$ cat src/rtl/seq111_scan_ctrl.sv
// Feeds an accepted W-bit word MSB-first into a 111 Moore detector and returns the per-word detection count.
// Word latency W+1 cycles to cnt_valid; din_ready only in IDLE, and DONE holds everything until cnt_ready.
module seq111_scan_ctrl #(
  parameter int W  = 8,
  parameter int CW = 4
) (
  input  logic          clk,
  input  logic          rst,
  input  logic [W-1:0]  din,
  input  logic          din_valid,
  output logic          din_ready,
  input  logic          carry,
  output logic [CW-1:0] cnt,
  output logic          cnt_valid,
  input  logic          cnt_ready,
  output logic          z,
  output logic [1:0]    det_state,
  output logic          busy
);

  localparam int BW = (W > 1) ? $clog2(W) : 1;

  typedef enum logic [1:0] {IDLE, SHIFT, DONE} ctrl_t;
  typedef enum logic [1:0] {S0 = 2'b00, S1 = 2'b01, S2 = 2'b10, S3 = 2'b11} det_t;

  ctrl_t          state;
  det_t           det;
  det_t           det_nxt;
  logic [W-1:0]   sreg;
  logic [BW-1:0]  bit_idx;

  // Next detector state for the bit currently at the shift register MSB.
  always_comb begin
    det_nxt = S0;
    if (sreg[W-1]) begin
      case (det)
        S0:      det_nxt = S1;
        S1:      det_nxt = S2;
        S2:      det_nxt = S3;
        default: det_nxt = S1;
      endcase
    end
  end

  always_ff @(posedge clk or negedge rst) begin
    if (!rst) begin
      state   <= IDLE;
      det     <= S0;
      z       <= 1'b0;
      sreg    <= '0;
      bit_idx <= '0;
      cnt     <= '0;
    end else begin
      case (state)
        IDLE: begin
          if (din_valid) begin
            sreg    <= din;
            bit_idx <= '0;
            cnt     <= '0;
            if (!carry) begin
              det <= S0;
              z   <= 1'b0;
            end
            state <= SHIFT;
          end
        end
        SHIFT: begin
          det     <= det_nxt;
          z       <= (det_nxt == S3);
          if ((det_nxt == S3) && (cnt != '1))
            cnt <= cnt + 1'b1;
          sreg    <= {sreg[W-2:0], 1'b0};
          bit_idx <= bit_idx + 1'b1;
          if (bit_idx == BW'(W - 1))
            state <= DONE;
        end
        DONE: begin
          if (cnt_ready)
            state <= IDLE;
        end
        default: state <= IDLE;
      endcase
    end
  end

  assign din_ready = (state == IDLE);
  assign cnt_valid = (state == DONE);
  assign busy      = (state != IDLE);
  assign det_state = det;

endmodule

$ cat config.mk
export PLATFORM = ihp-sg13g2
export DESIGN_NAME = seq111_scan_ctrl
export DESIGN_NICKNAME = d
export VERILOG_FILES = /design/src/rtl/seq111_scan_ctrl.sv
export SDC_FILE = /design/constraint.sdc
export NUM_CORES = 1
export LEC_CHECK = 0
export BUFFER_PORTS_ARGS = -buffer_cell sg13g2_buf_1
export CELL_PAD_IN_SITES_DETAIL_PLACEMENT = 1
export CELL_PAD_IN_SITES_GLOBAL_PLACEMENT = 2
export CORE_UTILIZATION = 25
export DETAILED_ROUTE_END_ITERATION = 12
export HOLD_SLACK_MARGIN = 0.1
export PLACE_DENSITY = 0.61
export SETUP_SLACK_MARGIN = 0.3
export SLEW_MARGIN = 20
export SYNTH_ARGS = -nofsm -noshare
export SYNTH_HDL_FRONTEND = slang
export SYNTH_SLANG_ARGS = --single-unit
export TNS_END_PERCENT = 1
$ cat constraint.sdc
create_clock -name clk -period 1.15 [get_ports clk]
set_input_delay 0 -clock clk [delete_from_list [all_inputs] [get_ports clk]]
set_output_delay 0 -clock clk [all_outputs]
set_load 0.05 [all_outputs]
---- Word-level counts from Yosys, hierarchy flattened ----
Index checks and enable logic that the tools add are counted.
storage, ports and cells
  register bits after elaboration ......... 20
  output and inout bits ................... 10
operators by class
  add/subtract/negate cells ............... 2
  equality and inequality tests ........... 12
  muxes and demuxes ....................... 19
  reductions and logical operators ........ 8
operator list
  kind                 count
  $pmux 8 s2           1
  $mux 2               6
  $reduce_and 3->1     3
  $mux 4               2
  $mux 8               1
  $ne 2x2->1 const B   4
  $pmux 2 s2           2
  $pmux 4 s2           1
  $eq 2x2->1 const B   3
  $pmux 2 s3           1
  $pmux 3 s2           1
  $add 4x1->4 const B  1
  $eq 2x1->1 const B   2
  $ne 4x4->1 const B   1
  $reduce_bool 2->1    2
  $add 3x1->3 const B  1
  $eq 3x3->1 const B   1
  $mux 3               1
  $logic_not 2->1      1
  $mux 1               2
  $ne 2x1->1 const B   1
  $pmux 1 s2           1
  $reduce_and 2->1     1
  $logic_and 1x1->1    1

---- Depth between registers and ports, before layout ----
Gate-level depths: netlist (run 1).
  word-level depth ........................ 7
  mapped depth ............................ 6
  gate-level depth less buffers ........... 4

---- Worst setup path before layout (run 1) ----
Ideal clock, no wire load.
  path kind ............................... reg2reg
  start ................................... reg state[0]
  end ..................................... reg cnt[3]
  data arrival time ....................... 0.953 ns
  required time ........................... 1.027 ns
  slack ................................... 0.074 ns
  cell stages (with the launch flop) ...... 6
  buffers on the path ..................... 1
  period minus slack after synthesis ...... 1.076 ns
  cells stage by stage .................... dfrbpq_1 -> buf_8 -> nor2_1 -> nand2_1 -> nand2_1 -> o21ai_1
between the ends
  longest elaborated chain between the ends .. 3
  elaborated cells on any way between the ends .. 7
  classes of those cells .................. eq/ne (3); mux (1); reduce/logical (3)
RTL lines
  item                                                       line  text
  start, declared                                            26    ctrl_t state;
  start signal, assigned                                     47    state <= IDLE;
  start signal, assigned                                     64    state <= SHIFT;
  start signal, assigned                                     75    state <= DONE;
  $logic_not 2->1 *                                          -
  net din_ready                                              11    output logic din_ready,
  $ne 2x2->1 (no line) or $reduce_bool 2->1 (tied branches)  -
  $reduce_and 3->1 (no line)                                 -
  end signal, assigned                                       71    cnt <= cnt + 1'b1;
  end, declared                                              13    output logic [CW-1:0] cnt,
Mark *: on every way through the listed nets, which the timed path passes. The rest lies on a longest branch.
A chain may end at the register's enable or synchronous reset.

---- Worst setup path in the final report (run 1) ----
  start ................................... reg state[1]
  end ..................................... reg cnt[2]
between the ends
  longest elaborated chain between the ends .. 3
  elaborated cells on any way between the ends .. 7
  classes of those cells .................. eq/ne (3); mux (1); reduce/logical (3)
RTL lines
  item                                                       line  text
  $eq 2x1->1 or $logic_not 2->1 (tied branches)              54    case (state)
  $ne 2x2->1 (no line) or $reduce_bool 2->1 (tied branches)  -
  $reduce_and 3->1 (no line)                                 -
Parallel ways exist; a longest one is shown, timed or not.

==> results of run 1 <==
final timing paths:
kind,to,slack [ps],depth (start not counted),startpoint
worst max register to register,cnt[2]$_DFFE_PN0P_,300,5,state[1]$_DFFE_PN0P_
worst min-delay path,sreg[3]$_DFFE_PN0P_,120,1,rst
min in group clk,bit_idx[0]$_DFFE_PN0P_,150,4,din_valid
worst max-delay path,cnt[2]$_DFFE_PN0P_,300,5,state[1]$_DFFE_PN0P_
worst min register to register,z$_DFFE_PN0P_,310,1,z$_DFFE_PN0P_
max in group asynchronous,bit_idx[0]$_DFFE_PN0P_,740,2,rst
stage by stage:
step | total power, W | instances
2_1_floorplan | 0.00206 | 112
3_3_place_gp | 0.00225 | 139
3_5_place_dp | 0.00227 | 139
4_1_cts | 0.00267 | 158
5_1_grt | 0.00283 | 160
6_report | 0.00267 | 160
power by group through the flow:
stage               registers, W  logic, W  clock network (W)
floorplan                0.00153  0.000528                  0
global placement         0.00145  0.000803                  0
detailed placement       0.00146  0.000813                  0
CTS                      0.00145  0.000854           0.000363
global route             0.00148  0.000962           0.000392
finish                   0.00145  0.000869           0.000354
kinds of logic after synthesis:
family,Yosys count
buffers and inverters,11
muxes,2
AOI/OAI and AO/OA,39
and+or+nand+nor,40
DFF,20
cell usage after synthesis:
| cell | number | area [µm²] |
|---|---|---|
| buf_1 | 2 | 14.5 |
| nand3b_1 | 1 | 12.7 |
| inv_1 | 7 | 38.1 |
| and2_1 | 3 | 27.2 |
| a21o_1 | 2 | 25.4 |
| nor2b_1 | 4 | 36.3 |
| nand3_1 | 2 | 18.1 |
| buf_2 | 1 | 9.07 |
| nor2_1 | 7 | 50.8 |
| nor3_2 | 1 | 16.3 |
| a22oi_1 | 19 | 206 |
| dfrbpq_1 | 20 | 980 |
| o21ai_1 | 18 | 163 |
| mux2_1 | 2 | 36.3 |
| and3_1 | 2 | 25.4 |
| buf_8 | 1 | 23.6 |
| nand4_1 | 1 | 10.9 |
| nand2_1 | 14 | 102 |
| nor3_1 | 3 | 27.2 |
| nand2b_1 | 2 | 18.1 |
state kept, by name (all words and copies together), names as in the netlist:
name,count
bit_idx,3
cnt,4
det_state,2
sreg,8
state,2
z,1
layer usage:
layer	routed length (µm)	vias to the layer above	GRT usage, %
Metal1	-	511	-
Metal2	2150	457	10.0
Metal3	1820	0	6.41
Metal4	0	0	0
Metal5	0	-	0
worst max-delay path, stage by stage (launching register included):
cell and delay, ps:
dfrbpq_2 210, nand3b_1 140, nor3_2 110, buf_8 110
and3_1 110, o21ai_1 60
what timing repair did:
item	4_1_cts	5_1_grt
pin swaps	1	3
hold buffers	9	1
setup buffers	2	1
resized for setup	3	6
endpoints found under the setup margin	16	23
hold endpoints to repair	9	1
layout make-up:
class	count	area, µm²
Fill cell	521	4760
Sequential cell	20	983
Multi-Input combinational cell	81	787
Timing Repair Buffer	44	437
Clock buffer	8	94.3
Inverter	7	38.1
==> run metrics, run 1 <==
Post-DP Area=0.00202 mm²; most frequent cells in the layout=buf_1, a22oi_1, o21ai_1, dfrbpq_1, nand2_1; DPL Wire Length=2980 µm; net count after synthesis=125; ANT nets after route=0; worst-skew pair later-pin latency=190 ps; Nets=172; FP Rows=22; Die X=121 µm; antenna violations before repair=0; die area=0.0146 mm²; max-fanout violation count=0; 1st-pass router iterations=2; Highest Clock Rate=1170 MHz; share of cells above drive strength 1=11.3%; post-route cell area=0.00234 mm²; post-placement setup slack=147 ps; Slew headroom=91.0%; clock transition at the registers of the reported paths=40 ps; total CTS buffers=5; Post-Route WL=3960 µm; mux contribution to synthesized area=1.97%; I/O Pins=23; sw power=0.000873 W; First DRT Iteration DRCs=39; Final Critical Period=851 ps; Vias=968; xor and xnor area share after synthesis=0%; Mapped Cells=112; Seq/Total Area, Yosys=53.2%; Hold WS=116 ps; final-report setup violation count=0; Cell Area, Synth=0.00184 mm²; Residual DRC=0; Via-to-Cell Ratio=6.05; unique cell type count in the Yosys netlist=20; clk buf depth=2; maximum vdd ir drop=4.82 mV; type of the most critical hold path=input pin to async pin; worst-path fanout max=8; starting density of the core=25.9%; largest net degree at the start of global routing=9; Leak=295 nW; first-pass GRT wire length=6470 µm; Power Density=1140 mW/mm²; final core occ=32.9%; Seq pwr share=54.2%; combinational family with the most area after synthesis=compound AO/OA/AOI/OAI gates; grt ovf=0; CTS tree=done; CP Launch Type=flip-flop; CP arrival=930 ps; critical path type=flip-flop to flip-flop; Comb power frac=32.5%; RD Place Congestion=0.467; Final Max Slew Viols=0; most common cell after layout, fill and taps aside=buf_1; internal power=0.00180 W; Clock Power Share=13.2%; Final period util=74.0%; Data required, critical path=1230 ps; core area=0.00711 mm²; area grow syn2layout=27.1%; Final Hold Fails=0; final setup TNS=0 ps; gr usage total=4.01%; vias in the first global route=1072; IO buf count=22; complex-gate fraction of the synthesized area=21.4%; max-cap violations=0; WL/cell=24.8 µm; H-tree depth=2; synthesized area per cell=16.4 µm²; clk_skew=2.47 ps; # Taps=0; RSZ-0062 raised after global routing=yes; Seq cells post-synth=20; crit path setup slack, layout=299 ps; critical path capture point type=flip-flop; worst slew pin tran=225 ps; antenna diode count=0; CTS Sinks=20; simple-gate share of the synthesized area=18.7%; switch share=32.6%; chip height=121 µm; Synth Warn #=1; outcome=complete, no violations; root buffer cell=buf_4
(Power assumes the default switching activity.)
==> inputs of run 2 (changes only) <==
- clock period: 1.15 -> 0.88 ns (I/O delays scaled with it)
==> run metrics, run 2 (synthesis results as in run 1) <==
outcome=finished, violations left; failing checks=setup timing; Post-Route WL=4310 µm (+8.7%); Die X=121 µm (unchanged); H-tree depth=2 (unchanged); antenna violations before repair=0 (unchanged); ANT nets after route=0 (unchanged); reg-to-reg critical path endpoint=cnt[1]$_DFFE_PN0P_; 1st-pass router iterations=4 (+2); Setup crit end=cnt[1]$_DFFE_PN0P_; antenna diode count=0 (unchanged); Setup crit start=state[1]$_DFFE_PN0P_; final-report setup violation count=1 (+1); DPL Wire Length=3350 µm (+12%); Final Hold Fails=0 (unchanged); FP Rows=22 (unchanged); post-route cell area=0.00248 mm² (+6.0%); CP max stage delay=180 ps (-30 ps); RSZ-0062 raised after global routing=yes; grt ovf=0 (unchanged); type of the most critical hold path=input pin to flip-flop; crit-path leading delay family=simple AND/OR/NAND/NOR gates; max-cap violations=0 (unchanged); post-placement setup slack=-46.3 ps (-193 ps); clk buf depth=2 (unchanged); Crit. path cell count=5 (unchanged); core area=0.00711 mm² (unchanged); routed length on Metal2=2420 µm (+13%); share of cells above drive strength 1=22.1% (+11 points); Slew headroom=92.0% (+0.96 points); Final period util=100% (+26 points); hold buffers post-CTS=8 (-1); gr usage total=4.38% (+0.37 points); maximum vdd ir drop=5.77 mV (+20%); largest net degree at the start of global routing=9 (unchanged); worst reg2reg setup slack=-1 ps (-300 ps); most flop-heavy register=sreg; most common cell after layout, fill and taps aside=buf_1; Final Critical Period=881 ps (+30.2 ps); reg2reg start=state[1]$_DFFE_PN0P_; fill count=520 (-0.19%); reg2reg path depth=5 (unchanged); CTS Sinks=20 (unchanged); CP Launch Type=flip-flop; max-fanout violation count=0 (unchanged); CTS tree=done; Nets=175 (+1.7%); first-pass GRT wire length=7110 µm (+10%); total CTS buffers=5 (unchanged); CP arrival=940 ps (about the same); Power Density=1520 mW/mm² (+33%); chip height=121 µm (unchanged); WL Metal3=1880 µm (+3.3%); RD Place Congestion=0.467 (about the same); Final Max Slew Viols=0 (unchanged); Top Registers=sreg x8, cnt x4, bit_idx x3; Metal4 wire length=11 µm (+11 µm); final setup TNS=-1.36 ps (-1.36 ps); vias in the first global route=1053 (-1.8%); Post-CTS Setup Bufs=0 (-2); die area=0.0146 mm² (unchanged); area grow syn2layout=34.7%; WL/cell=26.4 µm (+6.7%); Residual DRC=0 (unchanged); CP Buf/Inv Count=1 (unchanged); First DRT Iteration DRCs=29 (-26%); Post-DP Area=0.00210 mm² (+3.5%); worst slew pin tran=201 ps (-24.1 ps); worst-skew pair later-pin latency=190 ps (about the same); critical path type=flip-flop to flip-flop; starting density of the core=25.9% (unchanged); crit path setup slack, layout=-1.36 ps (-300 ps); Via-to-Cell Ratio=6.15 (+1.6%); Vias=1002 (+3.5%); crit-path cells=nand3b_1, nor3_2, buf_1, a22oi_1, o21ai_1; root buffer cell=buf_4; worst-path fanout max=6 (-2); Leak=289 nW (-2.0%); I/O Pins=23 (unchanged); clk_skew=6.21 ps (+3.74 ps); Hold WS=24.0 ps (-92.1 ps); critical path capture point type=flip-flop; Highest Clock Rate=1130 MHz (-3.4%); Critical-path top delay cell=dfrbpq_1; # Taps=0 (unchanged); most frequent cells in the layout=buf_1, a22oi_1, o21ai_1; IO buf count=22 (unchanged); clock transition at the registers of the reported paths=40 ps (about the same); max reg flops=8 (unchanged); Data required, critical path=940 ps (-290 ps)
run 2: changes by cell type in the layout (fill, tap and decap cells not counted), moves of 2 or more:
| cell | previous run | this run |
|---|---|---|
| buf_1 | 30 | 26 |
| buf_4 | 5 | 7 |
| buf_8 | 1 | 7 |
| dfrbpq_1 | 18 | 12 |
| dfrbpq_2 | 2 | 8 |
| dlygate4sd3_1 | 10 | 8 |
run 2: power by group:
part	internal (W)	switching, W	total [W]
Sequential	0.00170	0.000213	0.00191
Clock	0.000247	0.000215	0.000463
Combinational	0.000612	0.000783	0.00140
run 2: worst min-delay path, delay by kind of cell:
family                 cells  cell delay [ps]
AOI/OAI and AO/OA          1               80
buffers and inverters      1               50
and+or+nand+nor            1               40
run 2: timing repair:
| action | CTS | global route |
|---|---|---|
| setup endpoints to repair | 30 | 26 |
| gates resized for setup | 35 | 4 |
| endpoints found under the hold margin | 9 | 1 |
| pin swaps | 8 | 2 |
| gates cloned | 0 | 0 |
run 2: cell type report:
class                      instances  area, µm²  area share (%)
clock buffer                       8       94.3            3.80
inverter                           7       39.9            1.61
multi-input combinational         81        797            32.1
sequential                        20        994            40.1
timing repair buffer              47        555            22.4
run 2: worst min-delay path by stage:
stage	end	start	cells after the start
after global placement	state[1]$_DFFE_PN0P_	cnt_ready	3
final	state[1]$_DFFE_PN0P_	cnt_ready	3
after detailed placement	sreg[0]$_DFFE_PN0P_	din[0]	3
after CTS	state[1]$_DFFE_PN0P_	cnt_ready	3
after floorplan	bit_idx[0]$_DFFE_PN0P_	rst	0
after global routing	state[1]$_DFFE_PN0P_	cnt_ready	3
run 2: routing by layer:
metal   GRT usage (%)  share of wire, %  vias to the layer above
Metal5              0                 0                        -
Metal1              -                 -                      521
Metal2           11.7                56                      475
Metal3           6.41                44                        6
Metal4              0              0.26                        0
run 2: stage by stage:
step                      cells  total power [W]  util (%)
after floorplan             112          0.00269         -
after global placement      147          0.00299      29.5
after detailed placement    147          0.00306      29.5
after CTS                   163          0.00378      34.7
after global routing        163          0.00399      34.9
final                       163          0.00377      34.9
==> inputs of run 3 (changes only) <==
- RECOVER_POWER: not set -> 25
- clock period: 0.88 -> 1 ns (I/O delays scaled with it)
==> run metrics, run 3 (synthesis results as in run 1) <==
Top Registers=sreg x8, cnt x4, bit_idx x3; crit-path leading delay family=simple AND/OR/NAND/NOR gates; IO buf count=22 (unchanged); critical path type=flip-flop to flip-flop; most common cell after layout, fill and taps aside=buf_1; Hold WS=124 ps (+100 ps); vias in the first global route=992 (-5.8%); first-pass GRT wire length=6410 µm (-9.9%); type of the most critical hold path=input pin to async pin; grt ovf=0 (unchanged); clock transition at the registers of the reported paths=40 ps (about the same); Post-Route WL=4010 µm (-6.9%); max reg flops=8 (unchanged); largest net degree at the start of global routing=9 (unchanged); final-report setup violation count=0 (-1); worst slew pin tran=230 ps (+29.0 ps); Die X=121 µm (unchanged); DPL Wire Length=3060 µm (-8.7%); ANT nets after route=0 (unchanged); clk buf depth=2 (unchanged); FP Rows=22 (unchanged); area grow syn2layout=28.6%; chip height=121 µm (unchanged); CP arrival=920 ps (-20 ps); clk_skew=5.75 ps (-0.460 ps); worst-path fanout max=5 (-1); maximum vdd ir drop=8.82 mV (+53%); worst reg2reg setup slack=150 ps (+150 ps); CP most frequent cell=buf_1; Via-to-Cell Ratio=5.85 (-4.8%); starting density of the core=25.9% (unchanged); H-tree depth=2 (unchanged); outcome=complete, no violations; top layer in use=Metal4; Residual DRC=0 (unchanged); Power Density=1310 mW/mm² (-14%); Final Critical Period=849 ps (-32.4 ps); antenna diode count=0 (unchanged); routed length on Metal2=2230 µm (-7.8%); Slew headroom=90.8% (-1.2 points); gr usage total=4.00% (-0.38 points); Metal4 wire length=41 µm (+270%); antenna violations before repair=0 (unchanged); Final Hold Fails=0 (unchanged); critical path capture point type=flip-flop; CTS Sinks=20 (unchanged); most frequent cells in the layout=buf_1, a22oi_1, o21ai_1; WL/cell=24.3 µm (-8.0%); worst-skew pair later-pin latency=190 ps (about the same); Highest Clock Rate=1180 MHz (+3.8%); most flop-heavy register=sreg; share of cells above drive strength 1=11.5% (-11 points); Critical-path top delay cell=dfrbpq_2; Power, Total=0.00309 W (-18%); CTS tree=done; Final Max Slew Viols=0 (unchanged); core area=0.00711 mm² (unchanged); die area=0.0146 mm² (unchanged); Vias=966 (-3.6%); RSZ-0062 raised after global routing=yes; CP max stage delay=200 ps (+20 ps); # Taps=0 (unchanged); CP Buf/Inv Count=3 (+2); RD Place Congestion=0.467 (about the same); CP Launch Type=flip-flop; max-fanout violation count=0 (unchanged); root buffer cell=buf_4; final setup TNS=0 ps (+1.36 ps); Post-DP Area=0.00205 mm² (-2.1%); post-route cell area=0.00237 mm² (-4.5%); First DRT Iteration DRCs=23 (-21%); total CTS buffers=5 (unchanged); Data required, critical path=1070 ps (+130 ps); crit-path cells=nand3b_1, buf_1, buf_1, buf_1, nor2_1, o21ai_1, nand2_1; Leak=293 nW (+1.3%); max-cap violations=0 (unchanged); WL Metal3=1740 µm (-7.2%); I/O Pins=23 (unchanged); 1st-pass router iterations=4 (unchanged); Final period util=84.9% (-15 points); Nets=177 (+1.1%)
-- run 3: changes by cell type in the layout (fill, tap and decap cells not counted), moves of 5 or more --
cell / before / now
buf_1: 26 / 36
dfrbpq_1: 12 / 17
buf_8: 7 / 0
dfrbpq_2: 8 / 3
-- run 3: path summary, 6_finish.rpt --
check / depth (start not counted) / end / startpoint
min in group clk: 3 / state[0]$_DFFE_PN0P_ / din_valid
max in group asynchronous: 2 / bit_idx[1]$_DFFE_PN0P_ / rst
worst max-delay path: 7 / det_state[1]$_DFFE_PN0P_ / state[1]$_DFFE_PN0P_
worst min register to register: 1 / z$_DFFE_PN0P_ / z$_DFFE_PN0P_
worst max register to register: 7 / det_state[1]$_DFFE_PN0P_ / state[1]$_DFFE_PN0P_
worst min-delay path: 1 / sreg[3]$_DFFE_PN0P_ / rst
-- run 3: worst reg2reg max path: stages, from the launching register on --
cell and delay (ps):
dfrbpq_2 200, nand3b_1 140, buf_1 100, buf_1 60, buf_1 80, nor2_1 60, o21ai_1 60, nand2_1 40
-- run 3: stage by stage --
step | worst slack [ps] | cells | util [%]
detailed placement | 54.0 | 142 | 28.9
global placement | 109 | 142 | 28.9
CTS | 142 | 164 | 33.1
global route | 71.1 | 165 | 33.3
finish | 151 | 165 | 33.3
floorplan | 92.4 | 112 | -
-- run 3: power by group --
part           internal, W  switching [W]
clock             0.000217       0.000186
combinational     0.000393       0.000631
sequential         0.00148       0.000187
-- run 3: layer usage --
layer	GRT usage, %	up-vias
Metal3	6.29	5
Metal1	-	523
Metal2	10.1	438
Metal4	0	0
Metal5	0	-
-- run 3: final cells by class --
cell class	count	area, µm²
fill	525	4740
clock buffer	8	94.3
multi-input combinational	81	789
inverter	7	38.1
timing repair buffer	49	461
sequential	20	985
-- run 3: what timing repair did --
item / in CTS / in global routing
setup buffers: 5 / 1
pin swaps: 4 / 1
gates cloned: 0 / 0
endpoints found under the hold margin: 9 / 0
endpoints found under the setup margin: 24 / 26
resized for setup: 7 / 3
hold buffers: 9 / 0
